<file path="src/rtl/mem_access_unit.sv">
// mem_access_unit: byte-addressed load/store sequencer in front of the
// word-addressed data memory. Sub-word stores are read-modify-write;
// faulting requests are answered without any memory access.
// Optional feature macro: MEM_ACCESS_STATS_EN (load/store/fault counters).
module mem_access_unit #(
    parameter int unsigned MEM_DEPTH = 512,
    parameter int unsigned CNT_W     = 16
) (
    input  logic             clk,
    input  logic             rst_n,
    input  logic             req_valid,
    output logic             req_ready,
    input  logic             req_write,
    input  logic [1:0]       req_size,
    input  logic             req_unsigned,
    input  logic [31:0]      req_addr,
    input  logic [31:0]      req_wdata,
    output logic             resp_valid,
    output logic [31:0]      resp_rdata,
    output logic             resp_fault,
    output logic [1:0]       resp_cause,
`ifdef MEM_ACCESS_STATS_EN
    output logic [CNT_W-1:0] load_count,
    output logic [CNT_W-1:0] store_count,
    output logic [CNT_W-1:0] fault_count,
`endif
    output logic [31:0]      mem_address,
    output logic [31:0]      mem_write_data,
    output logic             mem_write_enable,
    output logic             mem_read_enable,
    input  logic [31:0]      mem_read_data
);

    typedef enum logic [2:0] {
        IDLE,
        READ,
        WRITE,
        RESP,
        FAULT
    } state_t;

    localparam logic [1:0] SZ_BYTE = 2'b00;
    localparam logic [1:0] SZ_HALF = 2'b01;
    localparam logic [1:0] SZ_WORD = 2'b10;
    localparam logic [1:0] SZ_RSVD = 2'b11;

    localparam logic [1:0] CAUSE_NONE  = 2'b00;
    localparam logic [1:0] CAUSE_ALIGN = 2'b01;
    localparam logic [1:0] CAUSE_RANGE = 2'b10;
    localparam logic [1:0] CAUSE_SIZE  = 2'b11;

    // Counters need at least one bit.
    if (CNT_W == 0) begin : g_cnt_w_check
        $error("mem_access_unit: CNT_W must be at least 1");
    end

    state_t      state_q, state_d;
    logic        accept;
    logic [1:0]  chk_cause;
    logic [31:0] word_idx;

    logic [1:0]  addr_lo_q;
    logic [1:0]  size_q;
    logic        write_q;
    logic        uns_q;
    logic [15:0] wdata_q;
    logic [1:0]  cause_q;
    logic [31:0] rdata_q;

    logic [7:0]  rd_byte;
    logic [15:0] rd_half;
    logic [31:0] load_ext;
    logic [31:0] merged;

    assign accept   = req_valid && (state_q == IDLE);
    assign word_idx = {2'b00, req_addr[31:2]};

    // Classify the incoming request; size beats alignment beats range.
    always_comb begin
        chk_cause = CAUSE_NONE;
        if (req_size == SZ_RSVD) begin
            chk_cause = CAUSE_SIZE;
        end else if ((req_size == SZ_HALF && req_addr[0]) ||
                     (req_size == SZ_WORD && req_addr[1:0] != 2'b00)) begin
            chk_cause = CAUSE_ALIGN;
        end else if (word_idx >= MEM_DEPTH) begin
            chk_cause = CAUSE_RANGE;
        end
    end

    // Lane extraction for loads and lane merge for sub-word stores.
    always_comb begin
        rd_byte  = '0;
        rd_half  = '0;
        load_ext = mem_read_data;
        merged   = mem_read_data;
        case (addr_lo_q)
            2'd0:    rd_byte = mem_read_data[7:0];
            2'd1:    rd_byte = mem_read_data[15:8];
            2'd2:    rd_byte = mem_read_data[23:16];
            default: rd_byte = mem_read_data[31:24];
        endcase
        rd_half = addr_lo_q[1] ? mem_read_data[31:16] : mem_read_data[15:0];
        case (size_q)
            SZ_BYTE: begin
                load_ext = {{24{rd_byte[7] & ~uns_q}}, rd_byte};
                case (addr_lo_q)
                    2'd0:    merged[7:0]   = wdata_q[7:0];
                    2'd1:    merged[15:8]  = wdata_q[7:0];
                    2'd2:    merged[23:16] = wdata_q[7:0];
                    default: merged[31:24] = wdata_q[7:0];
                endcase
            end
            SZ_HALF: begin
                load_ext = {{16{rd_half[15] & ~uns_q}}, rd_half};
                if (addr_lo_q[1]) begin
                    merged[31:16] = wdata_q;
                end else begin
                    merged[15:0] = wdata_q;
                end
            end
            default: begin
                load_ext = mem_read_data;
                merged   = mem_read_data;
            end
        endcase
    end

    // State register.
    always_ff @(posedge clk or negedge rst_n) begin
        if (!rst_n) begin
            state_q <= IDLE;
        end else begin
            state_q <= state_d;
        end
    end

    // Next-state and state-decoded outputs.
    always_comb begin
        state_d          = state_q;
        req_ready        = 1'b0;
        mem_read_enable  = 1'b0;
        mem_write_enable = 1'b0;
        resp_valid       = 1'b0;
        resp_fault       = 1'b0;
        resp_cause       = CAUSE_NONE;
        resp_rdata       = '0;
        case (state_q)
            IDLE: begin
                req_ready = 1'b1;
                if (accept) begin
                    if (chk_cause != CAUSE_NONE) begin
                        state_d = FAULT;
                    end else if (req_write && req_size == SZ_WORD) begin
                        state_d = WRITE;
                    end else begin
                        state_d = READ;
                    end
                end
            end
            READ: begin
                mem_read_enable = 1'b1;
                state_d         = write_q ? WRITE : RESP;
            end
            WRITE: begin
                mem_write_enable = 1'b1;
                state_d          = RESP;
            end
            RESP: begin
                resp_valid = 1'b1;
                resp_rdata = write_q ? '0 : rdata_q;
                state_d    = IDLE;
            end
            FAULT: begin
                resp_valid = 1'b1;
                resp_fault = 1'b1;
                resp_cause = cause_q;
                state_d    = IDLE;
            end
            default: state_d = IDLE;
        endcase
    end

    // Request capture, memory address/data registers and load result.
    // Address and write data only move for non-faulting requests, so a
    // rejected request leaves the memory-side outputs untouched.
    always_ff @(posedge clk or negedge rst_n) begin
        if (!rst_n) begin
            addr_lo_q      <= '0;
            size_q         <= '0;
            write_q        <= 1'b0;
            uns_q          <= 1'b0;
            wdata_q        <= '0;
            cause_q        <= CAUSE_NONE;
            rdata_q        <= '0;
            mem_address    <= '0;
            mem_write_data <= '0;
        end else begin
            if (accept) begin
                addr_lo_q <= req_addr[1:0];
                size_q    <= req_size;
                write_q   <= req_write;
                uns_q     <= req_unsigned;
                wdata_q   <= req_wdata[15:0];
                cause_q   <= chk_cause;
                if (chk_cause == CAUSE_NONE) begin
                    mem_address <= word_idx;
                    if (req_write && req_size == SZ_WORD) begin
                        mem_write_data <= req_wdata;
                    end
                end
            end
            if (state_q == READ) begin
                if (write_q) begin
                    mem_write_data <= merged;
                    rdata_q        <= '0;
                end else begin
                    rdata_q <= load_ext;
                end
            end
        end
    end

`ifdef MEM_ACCESS_STATS_EN
    // Saturating completion counters, bumped on the response cycle.
    always_ff @(posedge clk or negedge rst_n) begin
        if (!rst_n) begin
            load_count  <= '0;
            store_count <= '0;
            fault_count <= '0;
        end else begin
            if (state_q == RESP && !write_q && load_count != '1) begin
                load_count <= load_count + 1'b1;
            end
            if (state_q == RESP && write_q && store_count != '1) begin
                store_count <= store_count + 1'b1;
            end
            if (state_q == FAULT && fault_count != '1) begin
                fault_count <= fault_count + 1'b1;
            end
        end
    end
`endif

endmodule
</file>
<file path="config.mk">
export PLATFORM = ihp-sg13g2
export DESIGN_NAME = mem_access_unit
export DESIGN_NICKNAME = d
export VERILOG_FILES = /design/src/rtl/mem_access_unit.sv
export SDC_FILE = /design/constraint.sdc
export NUM_CORES = 1
export LEC_CHECK = 0
export BUFFER_PORTS_ARGS = -buffer_cell sg13g2_buf_2
export CAP_MARGIN = 20
export CORE_MARGIN = 20
export CORE_UTILIZATION = 40
export DETAILED_ROUTE_END_ITERATION = 7
export PLACE_DENSITY_LB_ADDON = 0.12
export SETUP_SLACK_MARGIN = 0.1
export SLEW_MARGIN = 20
export SYNTH_ARGS = -nofsm -noshare
export SYNTH_HDL_FRONTEND = slang
export SYNTH_SLANG_ARGS = --single-unit
</file>
<file path="constraint.sdc">
create_clock -name clk -period 1.1 [get_ports clk]
set_input_delay 0.11 -clock clk [delete_from_list [all_inputs] [get_ports clk]]
set_output_delay 0.11 -clock clk [all_outputs]
set_load 0.02 [all_outputs]
</file>
==> results of run 1 <==
-- cell usage after synthesis --
cell type	instances
and4_1	2
or4_1	1
buf_16	1
mux2_1	50
nor3_1	20
nor3_2	1
and2_1	39
nor2_2	1
a221oi_1	33
nor4_1	2
a22oi_1	5
inv_1	18
buf_4	2
and3_1	6
or2_1	2
nand4_1	5
buf_8	1
a21oi_1	43
a21o_1	17
mux4_1	1
nor2_1	19
buf_2	11
dfrbpq_1	121
or3_1	1
nor2b_1	39
tielo	1
nand2_1	64
o21ai_1	32
nand3_1	83
buf_1	48
nor4_2	4
nand2b_1	13
nand3b_1	2
-- cell families (layout without fill, tap and decap cells) --
family,after synthesis,count (layout),synth area share
AND/OR/NAND/NOR,304,304,0.234
AO/OA/AOI/OAI,130,130,0.122
flip-flops,121,121,0.507
buffers and inverters,81,506,0.0551
multiplexers,51,51,0.0809
other,1,2,0.000621
-- power groups by stage --
stage	clock (mW)	combinational [mW]	sequential, mW
floorplan	0	1.24	8.23
global placement	0	2.58	8.09
detailed placement	0	2.66	8.12
CTS	6.11	2.89	8.09
global route	6.34	3.16	8.18
finish	6.06	2.89	8.08
-- sequential cells by signal (all words and copies together), names as in the netlist --
| signal | count |
|---|---|
| wdata_q | 16 |
| addr_lo_q | 2 |
| state_q | 3 |
| size_q | 2 |
| mem_write_data | 32 |
| mem_address | 30 |
| rdata_q | 32 |
| cause_q | 2 |
| write_q | 1 |
| uns_q | 1 |
-- per-layer routing --
layer	wire length, um	up-vias	share of wire
Metal1	-	3378	-
Metal2	17700	2993	0.51
Metal3	15800	159	0.46
Metal4	835	7	0.024
Metal5	33	-	0.00096
-- what timing repair did --
action	4_1_cts	5_1_grt
endpoints found under the setup margin	152	160
pin swaps	69	9
gates cloned	0	0
setup buffers	30	4
hold buffers	47	1
endpoints found under the hold margin	65	1
gates resized for setup	110	36
-- how the worst min path moves through the flow --
stage	from	endpoint	slack, ns	cells past startpoint
after floorplan	rst_n	addr_lo_q[0]$_DFFE_PN0P_	0.21	0
after global placement	mem_address[29]$_DFFE_PN0P_	mem_address[29]$_DFFE_PN0P_	0.26	1
after detailed placement	mem_address[26]$_DFFE_PN0P_	mem_address[26]$_DFFE_PN0P_	0.27	1
after CTS	req_size[0]	cause_q[1]$_DFFE_PN0P_	0.0008	3
after global routing	mem_read_data[1]	rdata_q[1]$_DFFE_PN0P_	0.02	3
final	req_size[0]	cause_q[1]$_DFFE_PN0P_	0.03	3
-- area by class of cell --
type,instances,share of cell area
clock buffer,50,0.0820
inverter,18,0.00571
multi-input combinational,485,0.288
clock inverter,7,0.00207
sequential,121,0.322
timing repair buffer,431,0.300
tie,2,0.000787
-- critical path, cell delays in order, from the launching register on --
cell      delay (ns)
dfrbpq_2        0.18
buf_1           0.08
nand2_2         0.07
buf_1           0.07
buf_1           0.06
buf_1           0.06
buf_1           0.06
buf_1           0.07
buf_1           0.07
o21ai_1         0.08
buf_2           0.12
-- metrics by stage --
step                area, um^2  hold slack [ns]  TNS, ns
floorplan                11900            0.207   -0.601
global placement         14600            0.265    -6.82
detailed placement       14600            0.265    -8.75
CTS                      18000         0.000750   -13.19
global route             18400           0.0178   -25.55
finish                   18400           0.0286   -12.92
==> metrics.md, run 1 <==
| Metric | Value |
|---|---|
| Outcome | finished, violations left |
| Failing checks | fanout limit, setup timing |
| Worst slew pin tran | 0.248 ns |
| Nets | 1211 |
| Leak | 812 nW |
| Sequential cell area | 5940 um^2 |
| Num Clock Sinks | 121 |
| Placed cells | 975 |
| Clk pin slew, worst setup/hold paths | 0.02 ns |
| Yosys warns | 1 |
| DIE AREA | 44500 um^2 |
| Crit path capture type | output port |
| Hold Path Class | in -> reg |
| Via Count | 6537 |
| R2R depth | 9 |
| Total power per unit cell area | 924 nW/um^2 |
| Std cell rows | 44 |
| Initial antenna violation count | 0 |
| Share of cells above drive strength 1 | 0.361 |
| Final core occ | 0.651 |
| Max clock buf depth | 3 |
| Num CTS Buffers | 49 |
| Critical Path AT | 1.30 ns |
| GR peak layer | Metal2 |
| CP Launch Point | state_q[1]$_DFFE_PN0P_ |
| # H-tree levels | 5 |
| Seq cells post-synth | 121 |
| Final worst path period share | 1.28 |
| Starting Density | 0.412 |
| Setup ws final | -0.309 ns |
| Overall Power | 17.0 mW |
| Setup Viol. Count Final | 117 |
| Post-synth top area share | 0.507 |
| Crit start category | flip-flop |
| Critical path class | reg -> out |
| Worst Clk Skew | 0.0144 ns |
| Clk network pwr share | 0.356 |
| Metal4 Track Usage GR | 0.00208 |
| Layout Cells excl Fill | 1114 |
| Global-route total usage across every layer | 0.102 |
| Die Y-Extent | 211 um |
| Commonest non-fill, non-tap cell in the layout | buf_2 |
| Reg2reg setup slack | -0.15 ns |
| CP endpoint | resp_valid |
| Final Hold Viols | 0 |
| Port bufs | 203 |
| Final ANT Viol Nets | 0 |
| Crit path required time | 0.99 ns |
| Maximum VDD drop | 21900 uV |
| Max-fanout violation count | 1 |
| Top cells by area, synth | dfrbpq_1 51%, mux2_1 7.8%, nand3_1 6.4% |
| Residual DRC | 0 |
| Fill count | 1363 |
| Avg Vias per Cell | 5.87 |
| Antenna Cells | 0 |
| Fmax | 710 MHz |
| Most frequent cells in the layout | 200 x buf_2, 116 x dfrbpq_1, 97 x buf_8 |
| Routed wire length | 34400 um |
| Maxcap violations | 0 |
| IO Count | 206 |
| Worst flop-to-flop path endpoint | mem_write_data[6]$_DFF_PN0_ |
| Pre-CTS WS | -0.225 ns |
| Area of the multi-input gates | 5310 um^2 |
| Number of global-route vias before repair | 7025 |
| Net switching power | 3.70 mW |
| Relative slew slack | 0.901 |
| Slew Limit Fails | 0 |
| Synthesized cell area | 11700 um^2 |
| Synth area leader | dfrbpq_1 |
| Logic pwr share | 0.170 |
| GR Overflow Total | 0 |
| Pin count of the biggest net entering global routing | 17 |
| CP Max Fanout | 2 |
| Worst-Skew Late Latency | 0.37 ns |
| Pre-antenna DRT Iters | 4 |
| Sequential area share after synthesis | 0.507 |
| Synth unique cells | 33 |
| Grt Metal2 use | 0.247 |
| RSZ-0062 raised after global routing | yes |
| Iteration-0 DRC Markers | 348 |
| Synthesized instance count | 688 |
| P&R area growth vs syn | 57.8% |
| Die Span X | 211 um |
| Tmin final | 1.41 ns |
| Switch share | 0.217 |
| HPWL after DPL | 27000 um |
| Global-route wire length before repair | 51300 um |
| Global Route Metal3 Usage | 0.169 |
| RD Place Congestion | 0.598 |
| R2r startpoint | state_q[0]$_DFFE_PN0P_ |
| Root Buffer | buf_8 |
| CTS tree | done |
| Syn Area/Cell | 17.0 um^2 |
| Tap cell count | 0 |
| Core area | 28300 um^2 |
| Routed wire per std cell | 30.9 um |
| Share of power burned in registers | 0.474 |
| Cell-internal power | 13.3 mW |
Note: power is estimated with default switching activity, not from simulation.
==> run 2, diff against run 1 <==
SETUP_SLACK_MARGIN = 0.2   (was 0.1)
==> metrics.md, run 2 (synthesis gave the netlist of run 1 again) <==
| Metric | Value |
|---|---|
| CTS tree | done |
| Total power per unit cell area | 913 nW/um^2 |
| Worst slew pin tran | 0.253 ns |
| Cell-internal power | 13.4 mW |
| Final Hold Viols | 0 |
| Final ANT Viol Nets | 0 |
| Leak | 793 nW |
| Net switching power | 3.75 mW |
| RSZ-0062 raised after global routing | yes |
| Final worst path period share | 1.17 |
| Via Count | 6688 |
| Std cell rows | 44 |
| Commonest non-fill, non-tap cell in the layout | buf_2 |
| Residual DRC | 0 |
| Pin count of the biggest net entering global routing | 17 |
| Maximum VDD drop | 32800 uV |
| Routed wire per std cell | 30.9 um |
| RD Place Congestion | 0.594 |
| Num CTS Buffers | 49 |
| Critical path class | reg -> out |
| Slew Limit Fails | 0 |
| Die Y-Extent | 211 um |
| CP max stage delay | 0.20 ns |
| Share of cells above drive strength 1 | 0.373 |
| Clk network pwr share | 0.356 |
| Overall Power | 17.1 mW |
| Maxcap violations | 0 |
| Pre-antenna DRT Iters | 5 |
| Fmax | 777 MHz |
| Initial antenna violation count | 0 |
| Crit-path slowest cell | dfrbpq_2 |
| Number of global-route vias before repair | 7078 |
| IO Count | 206 |
| Setup ws final | -0.187 ns |
| Logic pwr share | 0.174 |
| Max-fanout violation count | 1 |
| Crit path capture type | output port |
| P&R area growth vs syn | 60.5% |
| Final core occ | 0.662 |
| Root Buffer | buf_8 |
| Hold Path Class | in -> reg |
| Max clock buf depth | 3 |
| Fill count | 1375 |
| Worst path depth | 7 |
| HPWL after DPL | 26700 um |
| Setup Viol. Count Final | 153 |
| Clk pin slew, worst setup/hold paths | 0.02 ns |
| GR Overflow Total | 0 |
| Worst Clk Skew | 0.0153 ns |
| CP Max Fanout | 7 |
| Most frequent CP cell | buf_8 |
| Port bufs | 203 |
| Avg Vias per Cell | 6.00 |
| Starting Density | 0.412 |
| Share of power burned in registers | 0.470 |
| Relative slew slack | 0.899 |
| Tmin final | 1.29 ns |
| Tap cell count | 0 |
| CP delay by family, top | buffers and inverters |
| Hold path depth | 3 |
| Critical Path AT | 1.18 ns |
| Iteration-0 DRC Markers | 399 |
| Outcome | finished, violations left |
| Pre-CTS WS | -0.169 ns |
| Most frequent cells in the layout | 205 x buf_2, 116 x buf_8, 115 x dfrbpq_1 |
| Die Span X | 211 um |
| DIE AREA | 44500 um^2 |
| Crit start category | flip-flop |
| Routed wire length | 34400 um |
| Antenna Cells | 0 |
| Nets | 1212 |
| Failing checks | fanout limit, setup timing |
| Global-route total usage across every layer | 0.101 |
| CP Cell Sequence | buf_8 > nand2_2 > nor3_2 > buf_8 > buf_8 > and2_1 > buf_2 |
| # H-tree levels | 5 |
| Worst-Skew Late Latency | 0.38 ns |
| Core area | 28300 um^2 |
| CP Buf/Inv Count | 4 |
| R2R depth | 10 |
| Num Clock Sinks | 121 |
| Biggest regs | mem_write_data (32), rdata_q (32), mem_address (30) |
| Crit path required time | 0.99 ns |
| Switch share | 0.219 |
| Global-route wire length before repair | 50800 um |
-- run 2: power groups by stage --
stage / clock (mW) / combinational [mW] / sequential [mW]
finish: 6.10 / 2.97 / 8.06
CTS: 6.13 / 2.90 / 8.06
global placement: 0 / 2.63 / 8.07
floorplan: 0 / 1.31 / 8.23
detailed placement: 0 / 2.69 / 8.09
global route: 6.38 / 3.23 / 8.15
-- run 2: through the flow --
stage	cells	hold slack [ns]	instance area, um^2	TNS, ns
global placement	976	0.265	14800	-5.35
floorplan	689	0.207	12100	-0.626
global route	1115	0.000466	18800	-23.28
finish	1115	0.0221	18800	-15.87
CTS	1101	0.00180	18100	-10.42
detailed placement	976	0.266	14800	-8.80
-- run 2: area by class of cell --
type                            count  area (um^2)  share of cell area
Inverter                           18          112             0.00600
Multi-Input combinational cell    485         5300               0.283
Clock inverter                      7         38.1             0.00203
Clock buffer                       50         1510              0.0806
Timing Repair Buffer              432         5840               0.311
Tie cell                            2         14.5            0.000774
Sequential cell                   121         5940               0.317
-- run 2: metal layers --
metal   global-route usage  vias up  routed length (um)
Metal5                   0        -                  30
Metal4             0.00258        4                1090
Metal1                   -     3382                   -
Metal2               0.248     3117               18100
Metal3               0.162      185               15200
-- run 2: worst min-delay path, stage by stage --
cell and delay (ns):
buf_2 0.07, a221oi_1 0.07, o21ai_1 0.08
-- run 2: path summary, 6_finish.rpt --
path	startpoint	end	slack [ns]
worst max-delay path	state_q[1]$_DFFE_PN0P_	resp_rdata[28]	-0.19
worst min-delay path	mem_read_data[3]	rdata_q[3]$_DFFE_PN0P_	0.02
worst max register to register	state_q[1]$_DFFE_PN0P_	mem_write_data[17]$_DFF_PN0_	-0.17
worst min register to register	mem_address[12]$_DFFE_PN0P_	mem_address[12]$_DFFE_PN0P_	0.27
max in group asynchronous	rst_n	wdata_q[11]$_DFFE_PN0P_	0.64
min in group asynchronous	rst_n	wdata_q[4]$_DFFE_PN0P_	0.13
-- run 2: timing repair --
action | CTS | global route
setup endpoints to repair | 160 | 160
setup buffers | 25 | 12
hold endpoints to repair | 60 | 2
hold buffers | 43 | 2
resized for setup | 103 | 57
pin swaps | 53 | 36
